## src/rtl/exec_stage_md_if.sv

```systemverilog
// ============================================================================
// Module   : exec_stage_md_if
// Brief    : Handshake and data bundle between ID/EX, the execute stage and
//            EX/MEM. The master side feeds the stage; the slave is the stage.
// Revision : 1.0  initial release
// ============================================================================
`default_nettype none

interface exec_stage_md_if #(
    parameter int XLEN = 32
);
    logic            in_valid;
    logic            in_ready;
    logic            flush;
    logic            md_en;
    logic [2:0]      md_op;
    logic [4:0]      alu_ctrl;
    logic            jump;
    logic            branch;
    logic            sel_a_pc;
    logic            sel_b_imm;
    logic            tgt_rs1;
    logic [XLEN-1:0] rd1;
    logic [XLEN-1:0] rd2;
    logic [XLEN-1:0] pc;
    logic [XLEN-1:0] imm;
    logic [1:0]      fwd_a;
    logic [1:0]      fwd_b;
    logic [XLEN-1:0] result_w;
    logic [XLEN-1:0] alu_result_m;
    logic            out_valid;
    logic            out_ready;
    logic [XLEN-1:0] result;
    logic [XLEN-1:0] write_data;
    logic [XLEN-1:0] pc_target;
    logic            redirect;
    logic            stall_o;

    modport master (
        output in_valid, flush, md_en, md_op, alu_ctrl, jump, branch,
               sel_a_pc, sel_b_imm, tgt_rs1, rd1, rd2, pc, imm,
               fwd_a, fwd_b, result_w, alu_result_m, out_ready,
        input  in_ready, out_valid, result, write_data, pc_target,
               redirect, stall_o
    );

    modport slave (
        input  in_valid, flush, md_en, md_op, alu_ctrl, jump, branch,
               sel_a_pc, sel_b_imm, tgt_rs1, rd1, rd2, pc, imm,
               fwd_a, fwd_b, result_w, alu_result_m, out_ready,
        output in_ready, out_valid, result, write_data, pc_target,
               redirect, stall_o
    );
endinterface

`default_nettype wire

```

## src/rtl/exec_stage_md.sv

```systemverilog
// ============================================================================
// Module   : exec_stage_md
// Brief    : RV32IM execute stage: forwarding, ALU, branch/jump resolution and
//            a multi-cycle multiply / radix-2 restoring divide unit.
// Revision : 1.0  initial release
// ============================================================================
`default_nettype none

module exec_stage_md #(
    parameter int XLEN     = 32,
    parameter int MUL_LAT  = 2,
    parameter int DIV_ITER = 32
) (
    input  wire logic          clk,
    input  wire logic          rst_n,
    exec_stage_md_if.slave     bus
);
    localparam int SH_W    = $clog2(XLEN);
    localparam int CNT_MAX = (DIV_ITER > MUL_LAT) ? DIV_ITER : MUL_LAT;
    localparam int CNT_W   = $clog2(CNT_MAX + 1);

    localparam logic [CNT_W-1:0] MUL_LAST = CNT_W'(MUL_LAT - 1);
    localparam logic [CNT_W-1:0] DIV_LAST = CNT_W'(DIV_ITER - 1);
    localparam logic [CNT_W-1:0] CNT_ONE  = CNT_W'(1);
    localparam logic [XLEN-1:0]  INT_MIN  = {1'b1, {(XLEN-1){1'b0}}};

    localparam logic [4:0] ALU_ADD  = 5'd0;
    localparam logic [4:0] ALU_SUB  = 5'd1;
    localparam logic [4:0] ALU_SLL  = 5'd2;
    localparam logic [4:0] ALU_SLT  = 5'd3;
    localparam logic [4:0] ALU_SLTU = 5'd4;
    localparam logic [4:0] ALU_XOR  = 5'd5;
    localparam logic [4:0] ALU_SRL  = 5'd6;
    localparam logic [4:0] ALU_SRA  = 5'd7;
    localparam logic [4:0] ALU_OR   = 5'd8;
    localparam logic [4:0] ALU_AND  = 5'd9;
    localparam logic [4:0] ALU_EQ   = 5'd10;
    localparam logic [4:0] ALU_NE   = 5'd11;
    localparam logic [4:0] ALU_LT   = 5'd12;
    localparam logic [4:0] ALU_GE   = 5'd13;
    localparam logic [4:0] ALU_LTU  = 5'd14;
    localparam logic [4:0] ALU_GEU  = 5'd15;
    localparam logic [4:0] ALU_PASSB = 5'd16;

    localparam logic [2:0] OP_MUL    = 3'd0;
    localparam logic [2:0] OP_MULH   = 3'd1;
    localparam logic [2:0] OP_MULHSU = 3'd2;

    typedef enum logic [1:0] {
        S_IDLE = 2'd0,
        S_MUL  = 2'd1,
        S_DIV  = 2'd2,
        S_DONE = 2'd3
    } state_t;

    state_t          state_q, state_d;
    logic [CNT_W-1:0] cnt_q, cnt_d;
    logic [2:0]      op_q, op_d;
    logic [XLEN-1:0] op_a_q, op_a_d;
    logic [XLEN-1:0] op_b_q, op_b_d;
    logic [XLEN-1:0] rem_q, rem_d;
    logic            neg_quo_q, neg_quo_d;
    logic            neg_rem_q, neg_rem_d;
    logic [XLEN-1:0] res_q, res_d;
    logic [XLEN-1:0] wd_q, wd_d;
    logic [XLEN-1:0] pct_q, pct_d;

    logic [XLEN-1:0] rs1, rs2, alu_a, alu_b, alu_out;
    logic [XLEN-1:0] tgt_sum, pc_tgt;
    logic [SH_W-1:0] shamt;

    // Operand forwarding; 2'b11 falls back to the register file.
    always_comb begin
        case (bus.fwd_a)
            2'b01:   rs1 = bus.result_w;
            2'b10:   rs1 = bus.alu_result_m;
            default: rs1 = bus.rd1;
        endcase
        case (bus.fwd_b)
            2'b01:   rs2 = bus.result_w;
            2'b10:   rs2 = bus.alu_result_m;
            default: rs2 = bus.rd2;
        endcase
    end

    assign alu_a = bus.sel_a_pc  ? bus.pc  : rs1;
    assign alu_b = bus.sel_b_imm ? bus.imm : rs2;
    assign shamt = alu_b[SH_W-1:0];

    always_comb begin
        alu_out = '0;
        case (bus.alu_ctrl)
            ALU_ADD:   alu_out = alu_a + alu_b;
            ALU_SUB:   alu_out = alu_a - alu_b;
            ALU_SLL:   alu_out = alu_a << shamt;
            ALU_SLT:   alu_out = {{(XLEN-1){1'b0}}, $signed(alu_a) < $signed(alu_b)};
            ALU_SLTU:  alu_out = {{(XLEN-1){1'b0}}, alu_a < alu_b};
            ALU_XOR:   alu_out = alu_a ^ alu_b;
            ALU_SRL:   alu_out = alu_a >> shamt;
            ALU_SRA:   alu_out = $unsigned($signed(alu_a) >>> shamt);
            ALU_OR:    alu_out = alu_a | alu_b;
            ALU_AND:   alu_out = alu_a & alu_b;
            ALU_EQ:    alu_out = {{(XLEN-1){1'b0}}, alu_a == alu_b};
            ALU_NE:    alu_out = {{(XLEN-1){1'b0}}, alu_a != alu_b};
            ALU_LT:    alu_out = {{(XLEN-1){1'b0}}, $signed(alu_a) < $signed(alu_b)};
            ALU_GE:    alu_out = {{(XLEN-1){1'b0}}, $signed(alu_a) >= $signed(alu_b)};
            ALU_LTU:   alu_out = {{(XLEN-1){1'b0}}, alu_a < alu_b};
            ALU_GEU:   alu_out = {{(XLEN-1){1'b0}}, alu_a >= alu_b};
            ALU_PASSB: alu_out = alu_b;
            default:   alu_out = '0;
        endcase
    end

    // JALR targets clear bit 0; branch/JAL targets are already halfword aligned.
    assign tgt_sum = (bus.tgt_rs1 ? rs1 : bus.pc) + bus.imm;
    assign pc_tgt  = {tgt_sum[XLEN-1:1], tgt_sum[0] & ~bus.tgt_rs1};

    // Multiplier: sign-extend to 2*XLEN so one unsigned multiply covers all four ops.
    logic            mul_a_signed, mul_b_signed;
    logic [2*XLEN-1:0] mul_a_ext, mul_b_ext, prod;
    logic [XLEN-1:0] mul_res;

    assign mul_a_signed = (op_q == OP_MULH) || (op_q == OP_MULHSU);
    assign mul_b_signed = (op_q == OP_MULH);
    assign mul_a_ext = {{XLEN{mul_a_signed & op_a_q[XLEN-1]}}, op_a_q};
    assign mul_b_ext = {{XLEN{mul_b_signed & op_b_q[XLEN-1]}}, op_b_q};
    assign prod      = mul_a_ext * mul_b_ext;
    assign mul_res   = (op_q == OP_MUL) ? prod[XLEN-1:0] : prod[2*XLEN-1:XLEN];

    // Divider setup from live operands; md_op[0]=0 means signed, md_op[1]=1 means remainder.
    logic            in_signed, a_neg, b_neg, div_zero, div_ovf;
    logic [XLEN-1:0] a_mag, b_mag, special_res;

    assign in_signed = ~bus.md_op[0];
    assign a_neg     = in_signed & rs1[XLEN-1];
    assign b_neg     = in_signed & rs2[XLEN-1];
    assign a_mag     = a_neg ? -rs1 : rs1;
    assign b_mag     = b_neg ? -rs2 : rs2;
    assign div_zero  = (rs2 == '0);
    assign div_ovf   = in_signed & (rs1 == INT_MIN) & (rs2 == '1);
    assign special_res = div_zero ? (bus.md_op[1] ? rs1 : '1)
                                  : (bus.md_op[1] ? '0  : rs1);

    // One restoring step: op_a_q shifts dividend bits out and quotient bits in.
    logic [XLEN:0]   rem_sh, rem_sub;
    logic            q_bit;
    logic [XLEN-1:0] rem_nxt, quo_nxt, div_res;

    assign rem_sh  = {rem_q, op_a_q[XLEN-1]};
    assign rem_sub = rem_sh - {1'b0, op_b_q};
    assign q_bit   = ~rem_sub[XLEN];
    assign rem_nxt = q_bit ? rem_sub[XLEN-1:0] : rem_sh[XLEN-1:0];
    assign quo_nxt = {op_a_q[XLEN-2:0], q_bit};
    assign div_res = op_q[1] ? (neg_rem_q ? -rem_nxt : rem_nxt)
                             : (neg_quo_q ? -quo_nxt : quo_nxt);

    always_comb begin
        state_d   = state_q;
        cnt_d     = cnt_q;
        op_d      = op_q;
        op_a_d    = op_a_q;
        op_b_d    = op_b_q;
        rem_d     = rem_q;
        neg_quo_d = neg_quo_q;
        neg_rem_d = neg_rem_q;
        res_d     = res_q;
        wd_d      = wd_q;
        pct_d     = pct_q;
        case (state_q)
            S_IDLE: begin
                if (bus.in_valid && bus.md_en) begin
                    op_d  = bus.md_op;
                    wd_d  = rs2;
                    pct_d = pc_tgt;
                    cnt_d = '0;
                    rem_d = '0;
                    if (!bus.md_op[2]) begin
                        state_d = S_MUL;
                        op_a_d  = rs1;
                        op_b_d  = rs2;
                    end else if (div_zero || div_ovf) begin
                        state_d = S_DONE;
                        res_d   = special_res;
                    end else begin
                        state_d   = S_DIV;
                        op_a_d    = a_mag;
                        op_b_d    = b_mag;
                        neg_quo_d = a_neg ^ b_neg;
                        neg_rem_d = a_neg;
                    end
                end
            end
            S_MUL: begin
                cnt_d = cnt_q + CNT_ONE;
                if (cnt_q == MUL_LAST) begin
                    res_d   = mul_res;
                    state_d = S_DONE;
                end
            end
            S_DIV: begin
                op_a_d = quo_nxt;
                rem_d  = rem_nxt;
                cnt_d  = cnt_q + CNT_ONE;
                if (cnt_q == DIV_LAST) begin
                    res_d   = div_res;
                    state_d = S_DONE;
                end
            end
            S_DONE: begin
                if (bus.out_ready) state_d = S_IDLE;
            end
            default: state_d = S_IDLE;
        endcase
        if (bus.flush) state_d = S_IDLE;
    end

    always_ff @(posedge clk or negedge rst_n) begin
        if (!rst_n) begin
            state_q   <= S_IDLE;
            cnt_q     <= '0;
            op_q      <= '0;
            op_a_q    <= '0;
            op_b_q    <= '0;
            rem_q     <= '0;
            neg_quo_q <= 1'b0;
            neg_rem_q <= 1'b0;
            res_q     <= '0;
            wd_q      <= '0;
            pct_q     <= '0;
        end else begin
            state_q   <= state_d;
            cnt_q     <= cnt_d;
            op_q      <= op_d;
            op_a_q    <= op_a_d;
            op_b_q    <= op_b_d;
            rem_q     <= rem_d;
            neg_quo_q <= neg_quo_d;
            neg_rem_q <= neg_rem_d;
            res_q     <= res_d;
            wd_q      <= wd_d;
            pct_q     <= pct_d;
        end
    end

    // rst_n gates the combinational paths so nothing asserts while reset is held.
    logic is_idle, is_busy, is_done, live;

    assign is_idle = (state_q == S_IDLE);
    assign is_done = (state_q == S_DONE);
    assign is_busy = (state_q == S_MUL) || (state_q == S_DIV);
    assign live    = rst_n & ~bus.flush;

    assign bus.in_ready   = is_idle;
    assign bus.out_valid  = live & (is_idle ? (bus.in_valid & ~bus.md_en) : is_done);
    assign bus.redirect   = live & is_idle & bus.in_valid & ~bus.md_en
                            & (bus.jump | (bus.branch & alu_out[0]));
    assign bus.stall_o    = live & (is_busy | (is_done & ~bus.out_ready));
    assign bus.result     = (rst_n & is_idle) ? alu_out : res_q;
    assign bus.write_data = (rst_n & is_idle) ? rs2     : wd_q;
    assign bus.pc_target  = (rst_n & is_idle) ? pc_tgt  : pct_q;

endmodule

`default_nettype wire

```

## src/flat_wrapper.sv

```systemverilog
// flat-port wrapper written by rule: the top's interface ports become plain ports
module exec_stage_md_flat 
#(
    parameter int XLEN     = 32,
    parameter int MUL_LAT  = 2,
    parameter int DIV_ITER = 32
)
  (clk, rst_n, bus_in_valid, bus_flush, bus_md_en, bus_md_op, bus_alu_ctrl, bus_jump, bus_branch, bus_sel_a_pc, bus_sel_b_imm, bus_tgt_rs1, bus_rd1, bus_rd2, bus_pc, bus_imm, bus_fwd_a, bus_fwd_b, bus_result_w, bus_alu_result_m, bus_out_ready, bus_in_ready, bus_out_valid, bus_result, bus_write_data, bus_pc_target, bus_redirect, bus_stall_o);
  exec_stage_md_if #(.XLEN(XLEN)) bus_i ();
  input  wire logic clk;
  input  wire logic rst_n;
  input wire logic [$bits(bus_i.in_valid)-1:0] bus_in_valid;
  input wire logic [$bits(bus_i.flush)-1:0] bus_flush;
  input wire logic [$bits(bus_i.md_en)-1:0] bus_md_en;
  input wire logic [$bits(bus_i.md_op)-1:0] bus_md_op;
  input wire logic [$bits(bus_i.alu_ctrl)-1:0] bus_alu_ctrl;
  input wire logic [$bits(bus_i.jump)-1:0] bus_jump;
  input wire logic [$bits(bus_i.branch)-1:0] bus_branch;
  input wire logic [$bits(bus_i.sel_a_pc)-1:0] bus_sel_a_pc;
  input wire logic [$bits(bus_i.sel_b_imm)-1:0] bus_sel_b_imm;
  input wire logic [$bits(bus_i.tgt_rs1)-1:0] bus_tgt_rs1;
  input wire logic [$bits(bus_i.rd1)-1:0] bus_rd1;
  input wire logic [$bits(bus_i.rd2)-1:0] bus_rd2;
  input wire logic [$bits(bus_i.pc)-1:0] bus_pc;
  input wire logic [$bits(bus_i.imm)-1:0] bus_imm;
  input wire logic [$bits(bus_i.fwd_a)-1:0] bus_fwd_a;
  input wire logic [$bits(bus_i.fwd_b)-1:0] bus_fwd_b;
  input wire logic [$bits(bus_i.result_w)-1:0] bus_result_w;
  input wire logic [$bits(bus_i.alu_result_m)-1:0] bus_alu_result_m;
  input wire logic [$bits(bus_i.out_ready)-1:0] bus_out_ready;
  output wire logic [$bits(bus_i.in_ready)-1:0] bus_in_ready;
  output wire logic [$bits(bus_i.out_valid)-1:0] bus_out_valid;
  output wire logic [$bits(bus_i.result)-1:0] bus_result;
  output wire logic [$bits(bus_i.write_data)-1:0] bus_write_data;
  output wire logic [$bits(bus_i.pc_target)-1:0] bus_pc_target;
  output wire logic [$bits(bus_i.redirect)-1:0] bus_redirect;
  output wire logic [$bits(bus_i.stall_o)-1:0] bus_stall_o;
  assign bus_i.in_valid = bus_in_valid;
  assign bus_i.flush = bus_flush;
  assign bus_i.md_en = bus_md_en;
  assign bus_i.md_op = bus_md_op;
  assign bus_i.alu_ctrl = bus_alu_ctrl;
  assign bus_i.jump = bus_jump;
  assign bus_i.branch = bus_branch;
  assign bus_i.sel_a_pc = bus_sel_a_pc;
  assign bus_i.sel_b_imm = bus_sel_b_imm;
  assign bus_i.tgt_rs1 = bus_tgt_rs1;
  assign bus_i.rd1 = bus_rd1;
  assign bus_i.rd2 = bus_rd2;
  assign bus_i.pc = bus_pc;
  assign bus_i.imm = bus_imm;
  assign bus_i.fwd_a = bus_fwd_a;
  assign bus_i.fwd_b = bus_fwd_b;
  assign bus_i.result_w = bus_result_w;
  assign bus_i.alu_result_m = bus_alu_result_m;
  assign bus_i.out_ready = bus_out_ready;
  assign bus_in_ready = bus_i.in_ready;
  assign bus_out_valid = bus_i.out_valid;
  assign bus_result = bus_i.result;
  assign bus_write_data = bus_i.write_data;
  assign bus_pc_target = bus_i.pc_target;
  assign bus_redirect = bus_i.redirect;
  assign bus_stall_o = bus_i.stall_o;
  exec_stage_md #(.XLEN(XLEN), .MUL_LAT(MUL_LAT), .DIV_ITER(DIV_ITER)) u_core (.clk(clk), .rst_n(rst_n), .bus(bus_i));
endmodule
```

## config.mk

```make
export PLATFORM = ihp-sg13g2
export DESIGN_NAME = exec_stage_md_flat
export DESIGN_NICKNAME = d
export VERILOG_FILES = /design/src/rtl/exec_stage_md_if.sv /design/src/rtl/exec_stage_md.sv /design/src/flat_wrapper.sv
export SDC_FILE = /design/constraint.sdc
export NUM_CORES = 2
export LEC_CHECK = 0
export BUFFER_PORTS_ARGS = -buffer_cell sg13g2_buf_4
export CAP_MARGIN = 20
export CORE_MARGIN = 20
export CORE_UTILIZATION = 25
export CTS_CLUSTER_DIAMETER = 30
export DETAILED_ROUTE_END_ITERATION = 7
export RECOVER_POWER = 50
export SYNTH_ARGS = -nofsm -noshare
export SYNTH_HDL_FRONTEND = slang
export SYNTH_SLANG_ARGS = --single-unit
```

## constraint.sdc

```tcl
create_clock -name clk -period 7 [get_ports clk]
set_input_delay 0.7 -clock clk [delete_from_list [all_inputs] [get_ports clk]]
set_output_delay 0.7 -clock clk [all_outputs]
set_load 0.02 [all_outputs]
```

==> Yosys cells after proc, flatten, opt, wreduce, memory -nomap -nowiden <==
Cells that the tools add are included.
{ "totals": {"output_inout_bits": 100, "ff_bits": 205, "inputBits": 215, "wordCells": 167} }
{ "classes": {"mux": 44, "eq_ne": 42, "mul": 1, "add_sub_neg": 9, "n_lt_le_gt_ge": 4, "n_shift": 3, "reduce_logical": 22, "bitwise_logic": 31} }
{ "op_table": {"columns": ["operator", "n"], "rows": [
  ["$mux 32", 27],
  ["$pmux 32 s15", 1],
  ["$pmux 32 s2", 4],
  ["$neg 32->32", 4],
  ["$pmux 32 s3", 1],
  ["$add 32x32->32", 2],
  ["$eq 32x32->1 const B", 2],
  ["$ge 32x32->1", 2],
  ["$lt 32x32->1", 2],
  ["$mul 33x33->64", 1],
  ["$eq 5x4->1 const B", 8],
  ["$sub 33x32->33", 1],
  ["$and 32x32->32", 1],
  ["$eq 32x32->1", 1],
  ["$logic_not 32->1", 1],
  ["$ne 32x32->1", 1],
  ["$or 32x32->32", 1],
  ["$shl 32x5->32", 1],
  ["$shr 32x5->32", 1],
  ["$sshr 32x5->32", 1],
  ["$sub 32x32->32", 1],
  ["$xor 32x32->32", 1],
  ["$eq 5x3->1 const B", 4],
  ["$and 1x1->1", 18],
  ["other kinds (34)", 69]
]} }

==> Longest topological paths before layout <==
{ "depth": {"ltp_word": 11, "depth_mapped": 49, "mapped_depth_nobuf": 33} }

==> Least setup slack after synthesis <==
Ideal clock, no wire load.
{ "synth_timing": {"path_kind": "input-to-output", "start": "input port bus_fwd_a[1]", "end": "output port bus_result[27]", "arrival_ps": 4998, "stages": 43, "path_buffers": 10, "path_slack_ps": 1302, "required_time_ps": 6300, "cell_sequence": "buf_4 -> mux2_1 -> mux2_1 -> buf_2 -> a21o_1 -> buf_2 -> o21ai_1 -> a221oi_1 -> buf_1 -> o21ai_1 -> a21oi_1 -> a21o_1 -> nand3_1 -> buf_1 -> a221oi_1 -> nor3_1 -> a221oi_1 -> buf_1 -> [... 7 more ...] -> a21oi_1 -> nand2b_1 -> a221oi_1 -> buf_1 -> nand2b_1 -> a21o_1 -> o21ai_1 -> buf_1 -> nand3b_1 -> and3_1 -> buf_1 -> a21oi_1 -> nor2_1 -> a21o_1 -> o21ai_1 -> xnor2_1 -> nand2_1 -> a22oi_1"} }
{ "synth_via": {"elab_chain_len": 6, "elab_cells_between_ends": 14, "cone_classes": "add/sub: 2; eq/ne: 2; shift: 3; mux: 4; bitwise: 3"} }
{ "synth_rtl": {"columns": ["item", "line_no", "rtl"], "rows": [
  ["start: declaration", "flat_wrapper.sv:26", "input wire logic [$bits(bus_i.fwd_a)-1:0] bus_fwd_a;"],
  ["$eq 2x2->1 / $eq 2x1->1 (equally long branches)", "exec_stage_md.sv:74", "case (bus.fwd_a)"],
  ["$pmux 32 s2 *", "exec_stage_md.sv:74", null],
  ["$mux 32 *", "exec_stage_md.sv:86", "assign alu_a = bus.sel_a_pc ? bus.pc : rs1;"],
  ["$add 32x32->32, or another cell as far along", "exec_stage_md.sv:93", "ALU_ADD: alu_out = alu_a + alu_b;"],
  ["$pmux 32 s15 *", "exec_stage_md.sv:92", "case (bus.alu_ctrl)"],
  ["$mux 32 *", "exec_stage_md.sv:258", "assign bus.result = (rst_n & is_idle) ? alu_out : res_q;"],
  ["end: declaration", "flat_wrapper.sv:33", "output wire logic [$bits(bus_i.result)-1:0] bus_result;"]
]} }
Every way passes the cells marked *; elsewhere a longest branch is shown, timed or not.

==> Final worst setup path <==
Same ends and word-level chain as after synthesis.

==> results_tabular.tex <==
\begin{tabular}{lr}
\hline
Metric & Value \\
\hline
\multicolumn{2}{l}{\textbf{Status}} \\
\quad Status & finished, violations left \\
\quad Failing checks & fanout limit \\
\multicolumn{2}{l}{\textbf{Logic synthesis}} \\
\quad Synthesized-area fraction occupied by xor and xnor cells & 24.0\% \\
\quad Share of cell area taken by muxes after synthesis & 3.91\% \\
\quad Mean cell area of the mapped netlist & 10.9 um\^{}2 \\
\quad Register area share after synthesis & 6.56\% \\
\quad Post-Syn Instances & 14,102 \\
\quad Flop and latch count out of synthesis & 205 \\
\quad Area share of the leading cell type in the synthesized netlist & 18.5\% \\
\quad Netlist Area Pre-Place & 0.153 mm\^{}2 \\
\quad Total nets after synthesis & 14,317 \\
\quad Largest cells by area after synthesis & sg13g2\_xnor2\_1, sg13g2\_nand2\_1, sg13g2\_o21ai\_1 \\
\quad Count of distinct cell types in the synthesized netlist & 39 \\
\quad Yosys warning total & 1 \\
\quad Largest area contributor in the netlist & sg13g2\_xnor2\_1 \\
\quad Dominant combinational cell family by area after synthesis & simple AND/OR/NAND/NOR gates \\
\quad Compound-cell area share of the yosys netlist & 21.8\% \\
\quad Simple-gate area share of the yosys netlist & 29.9\% \\
\multicolumn{2}{l}{\textbf{Clock tree}} \\
\quad Root cell of the clock tree & sg13g2\_buf\_16 \\
\quad Deepest clock path buffer count & 3 \\
\quad Clock input transition at the sequential cells of the worst setup and hold paths & 0.02 ns \\
\quad Number of clock buffers inserted by TritonCTS & 79 \\
\quad Number of hold buffers added after cts & 0 \\
\quad TritonCTS clock tree & built \\
\quad TritonCTS sink count & 205 \\
\quad CTS H-tree lvls & 4 \\
\quad Clock latency of the later-clocked register in the worst-skew pair & 0.33 ns \\
\multicolumn{2}{l}{\textbf{STA}} \\
\quad Fin. Hold Viols & 0 \\
\quad Hold\_ws & 0.283 ns \\
\quad Slew Viols, Final & 0 \\
\quad Actual transition at the worst max-transition pin & 1.00 ns \\
\quad Number of max-fanout violations in the final report & 1 \\
\quad Final Cycle Share & 95.6\% \\
\quad Slew headroom & 59.9\% \\
\quad Aggregate negative setup slack & 0 ns \\
\quad Timing-limited maximum frequency & 0.149 GHz \\
\quad Time the worst path needs with I/O delays and setup & 6.69 ns \\
\quad Number of endpoints failing setup at the final stage & 0 \\
\quad Clock Skews & 0.0196 ns \\
\quad RSZ-0062 raised after global routing & true \\
\multicolumn{2}{l}{\textbf{Setup path}} \\
\quad Path type of the worst setup path & in -> out \\
\quad Data required time at the worst endpoint & 6.30 ns \\
\quad Longest individual stage delay on the worst path & 0.29 ns \\
\quad Slowest library cell on the worst path & sg13g2\_a221oi\_1 \\
\quad Critical path peak fanout & 8 \\
\quad Setup slack of the worst register-to-register path & 0.34 ns \\
\quad Data arrival time of the critical path & 5.99 ns \\
\quad Worst Setup End Kind & primary output \\
\quad Critical path startpoint category & input pin \\
\quad Kind of cell with the highest combined delay on the critical path & compound AO/OA/AOI/OAI gates \\
\quad Number of buffer and inverter instances along the worst setup path & 5 \\
\multicolumn{2}{l}{\textbf{Floorplan}} \\
\quad Number of cell rows & 206 \\
\quad Placeable core region & 0.609 mm\^{}2 \\
\quad Top Ports & 315 \\
\quad Floorplan die area & 0.677 mm\^{}2 \\
\quad Tap cell instance count & 0 \\
\quad Horizontal die dimension & 823 um \\
\quad Vertical die dimension & 823 um \\
\quad Initial Util & 25.1\% \\
\multicolumn{2}{l}{\textbf{Global routing}} \\
\quad Total track usage & 8.01\% \\
\quad Via count of the first global-routing pass & 86,793 \\
\quad Remaining Overflow, GRT & 0 \\
\quad Wire length of the first global-routing pass & 638,000 um \\
\quad Largest net degree at the start of global routing & 17 \\
\quad Antenna violations before repair & 6 \\
\multicolumn{2}{l}{\textbf{Drt}} \\
\quad ANT nets after route & 0 \\
\quad Total vias in the final route & 95,487 \\
\quad Vias/cell & 6.76 \\
\quad Final routed wire length divided by cell count & 31.6 um \\
\quad Starting DRT DRC Count & 7,573 \\
\quad Wirelength, routed & 447,000 um \\
\quad Detailed Routing Iterations Pass 1 & 8 \\
\quad Residual DRC & 0 \\
\multicolumn{2}{l}{\textbf{Place}} \\
\quad Post-DP HPWL & 385,000 um \\
\quad Count of input and output buffers & 314 \\
\quad Routability congestion estimate & 0.615 \\
\multicolumn{2}{l}{\textbf{Layout}} \\
\quad Synthesis-to-layout area growth & 0.203\% \\
\quad Final Net Count & 14,296 \\
\quad Share of post-route cells with drive strength above 1 & 4.49\% \\
\multicolumn{2}{l}{\textbf{Hold path}} \\
\quad Class of the worst hold path & reg -> reg \\
\multicolumn{2}{l}{\textbf{Run}} \\
\quad Max Cap Viol & 0 \\
\hline
\end{tabular}
==> routing by layer <==
metal / wire [um] / global-route usage, %
Metal2: 190000 / 17.2
Metal3: 213000 / 14.1
Metal4: 39800 / 0.792
Metal5: 3290 / 0.135
==> through the flow <==
step | setup WS, ns | utilization (%) | instances | area [um^2]
global placement | -0.0330 | 24.2 | 13834 | 148000
CTS | 0.0327 | 24.9 | 13955 | 152000
global route | -0.156 | 25.2 | 14118 | 153000
finish | 0.310 | 25.2 | 14119 | 153000
floorplan | 1.30 | - | 14102 | 153000
detailed placement | -0.0659 | 24.2 | 13834 | 148000
==> worst register-to-register path, delay by kind of cell (launching register included) <==
| family | cells | stage delay [ns] |
|---|---|---|
| flip-flops | 1 | 0.29 |
| buffers and inverters | 11 | 1.33 |
| XOR/XNOR | 3 | 0.58 |
| AND/OR/NAND/NOR | 14 | 1.97 |
| AO/OA/AOI/OAI | 16 | 2.35 |
==> cell usage in the layout, fill, tap and decap left out, types with 38 or more instances in the layout <==
master / count
sg13g2_o21ai_1: 1518
sg13g2_nand3_1: 212
sg13g2_buf_4: 322
sg13g2_buf_16: 81
sg13g2_xnor2_1: 1956
sg13g2_nor2b_1: 187
sg13g2_buf_2: 116
sg13g2_a21oi_1: 974
sg13g2_nand4_1: 300
sg13g2_inv_1: 368
sg13g2_dfrbpq_1: 203
sg13g2_a22oi_1: 362
sg13g2_and2_1: 332
sg13g2_and3_1: 97
sg13g2_or3_1: 73
sg13g2_buf_1: 1244
sg13g2_nand2_1: 2168
sg13g2_mux2_1: 328
sg13g2_nand2b_1: 308
sg13g2_a21o_1: 323
sg13g2_nor3_1: 255
sg13g2_or2_1: 268
sg13g2_xor2_1: 575
sg13g2_nor4_1: 58
sg13g2_and4_1: 38
sg13g2_a221oi_1: 177
sg13g2_nor2_1: 1103
==> state kept, by name, summed over array words and instances (netlist names) <==
signal,cells
u_core.rem_q,32
u_core.state_q,2
u_core.neg_rem_q,1
u_core.res_q,32
u_core.op_a_q,32
u_core.pct_q,32
u_core.neg_quo_q,1
u_core.op_q,3
u_core.op_b_q,32
u_core.cnt_q,6
u_core.wd_q,32
==> final cells by class <==
class                           instances  area [um^2]
Sequential cell                       205        10000
Clock inverter                         27          181
Inverter                              360         1970
Timing Repair Buffer                 1703        15300
Antenna cell                            1         5.44
Clock buffer                           91         3910
Fill cell                           43231       456000
Multi-Input combinational cell      11732       122000
==> cell families after synthesis <==
| kind of cell | count (synthesis) |
|---|---|
| XOR/XNOR | 2531 |
| multiplexers | 329 |
| AND/OR/NAND/NOR | 5500 |
| buffers and inverters | 2165 |
| AO/OA/AOI/OAI | 3372 |
| flip-flops | 205 |
==> synth_stat cells <==
| cell | count |
|---|---|
| sg13g2_nand2_2 | 22 |
| sg13g2_nand4_1 | 300 |
| sg13g2_nand3_1 | 212 |
| sg13g2_buf_4 | 181 |
| sg13g2_buf_2 | 269 |
| sg13g2_a221oi_1 | 177 |
| sg13g2_nand2b_1 | 309 |
| sg13g2_dfrbpq_1 | 205 |
| sg13g2_nand2b_2 | 1 |
| sg13g2_inv_2 | 6 |
| sg13g2_buf_1 | 1137 |
| sg13g2_and3_2 | 1 |
| sg13g2_or2_1 | 268 |
| sg13g2_mux4_1 | 1 |
| sg13g2_or3_1 | 73 |
| sg13g2_o21ai_1 | 1518 |
| sg13g2_nand2_1 | 2168 |
| sg13g2_and3_1 | 97 |
| sg13g2_a21oi_2 | 12 |
| sg13g2_nor4_1 | 65 |
| sg13g2_nor2b_1 | 187 |
| sg13g2_buf_16 | 33 |
| sg13g2_inv_1 | 354 |
| sg13g2_or4_1 | 25 |
| sg13g2_a21o_1 | 323 |
| sg13g2_mux2_1 | 328 |
| sg13g2_nor4_2 | 4 |
| sg13g2_a22oi_1 | 362 |
| sg13g2_nor3_2 | 2 |
| sg13g2_xor2_1 | 575 |
| sg13g2_and4_1 | 38 |
| sg13g2_nand3b_1 | 31 |
| sg13g2_nor2_1 | 1104 |
| sg13g2_nor2_2 | 3 |
| sg13g2_nor3_1 | 258 |
| sg13g2_buf_8 | 185 |
| sg13g2_and2_1 | 332 |
| sg13g2_a21oi_1 | 980 |
| sg13g2_xnor2_1 | 1956 |
==> worst paths after layout <==
kind                                   from               end  cells after the start
setup / recovery               bus_fwd_a[1]    bus_result[27]                     38
hold / removal             u_core.pct_q[23]  u_core.pct_q[23]                      2
setup reg to reg           u_core.op_b_q[0]  u_core.res_q[31]                     44
hold reg to reg            u_core.pct_q[23]  u_core.pct_q[23]                      2
max in group asynchronous             rst_n  u_core.op_b_q[6]                      7
min in group asynchronous             rst_n  u_core.pct_q[29]                      1
==> repair_timing <==
action                     in CTS  in global routing
setup endpoints to repair       2                 25
resized for setup               1                 33
pin swaps                       2                102
setup buffers                   3                163
Power is left out: the tool's default activity adds up to more than one toggle a clock period on the data nets, which glitch-free logic cannot reach.
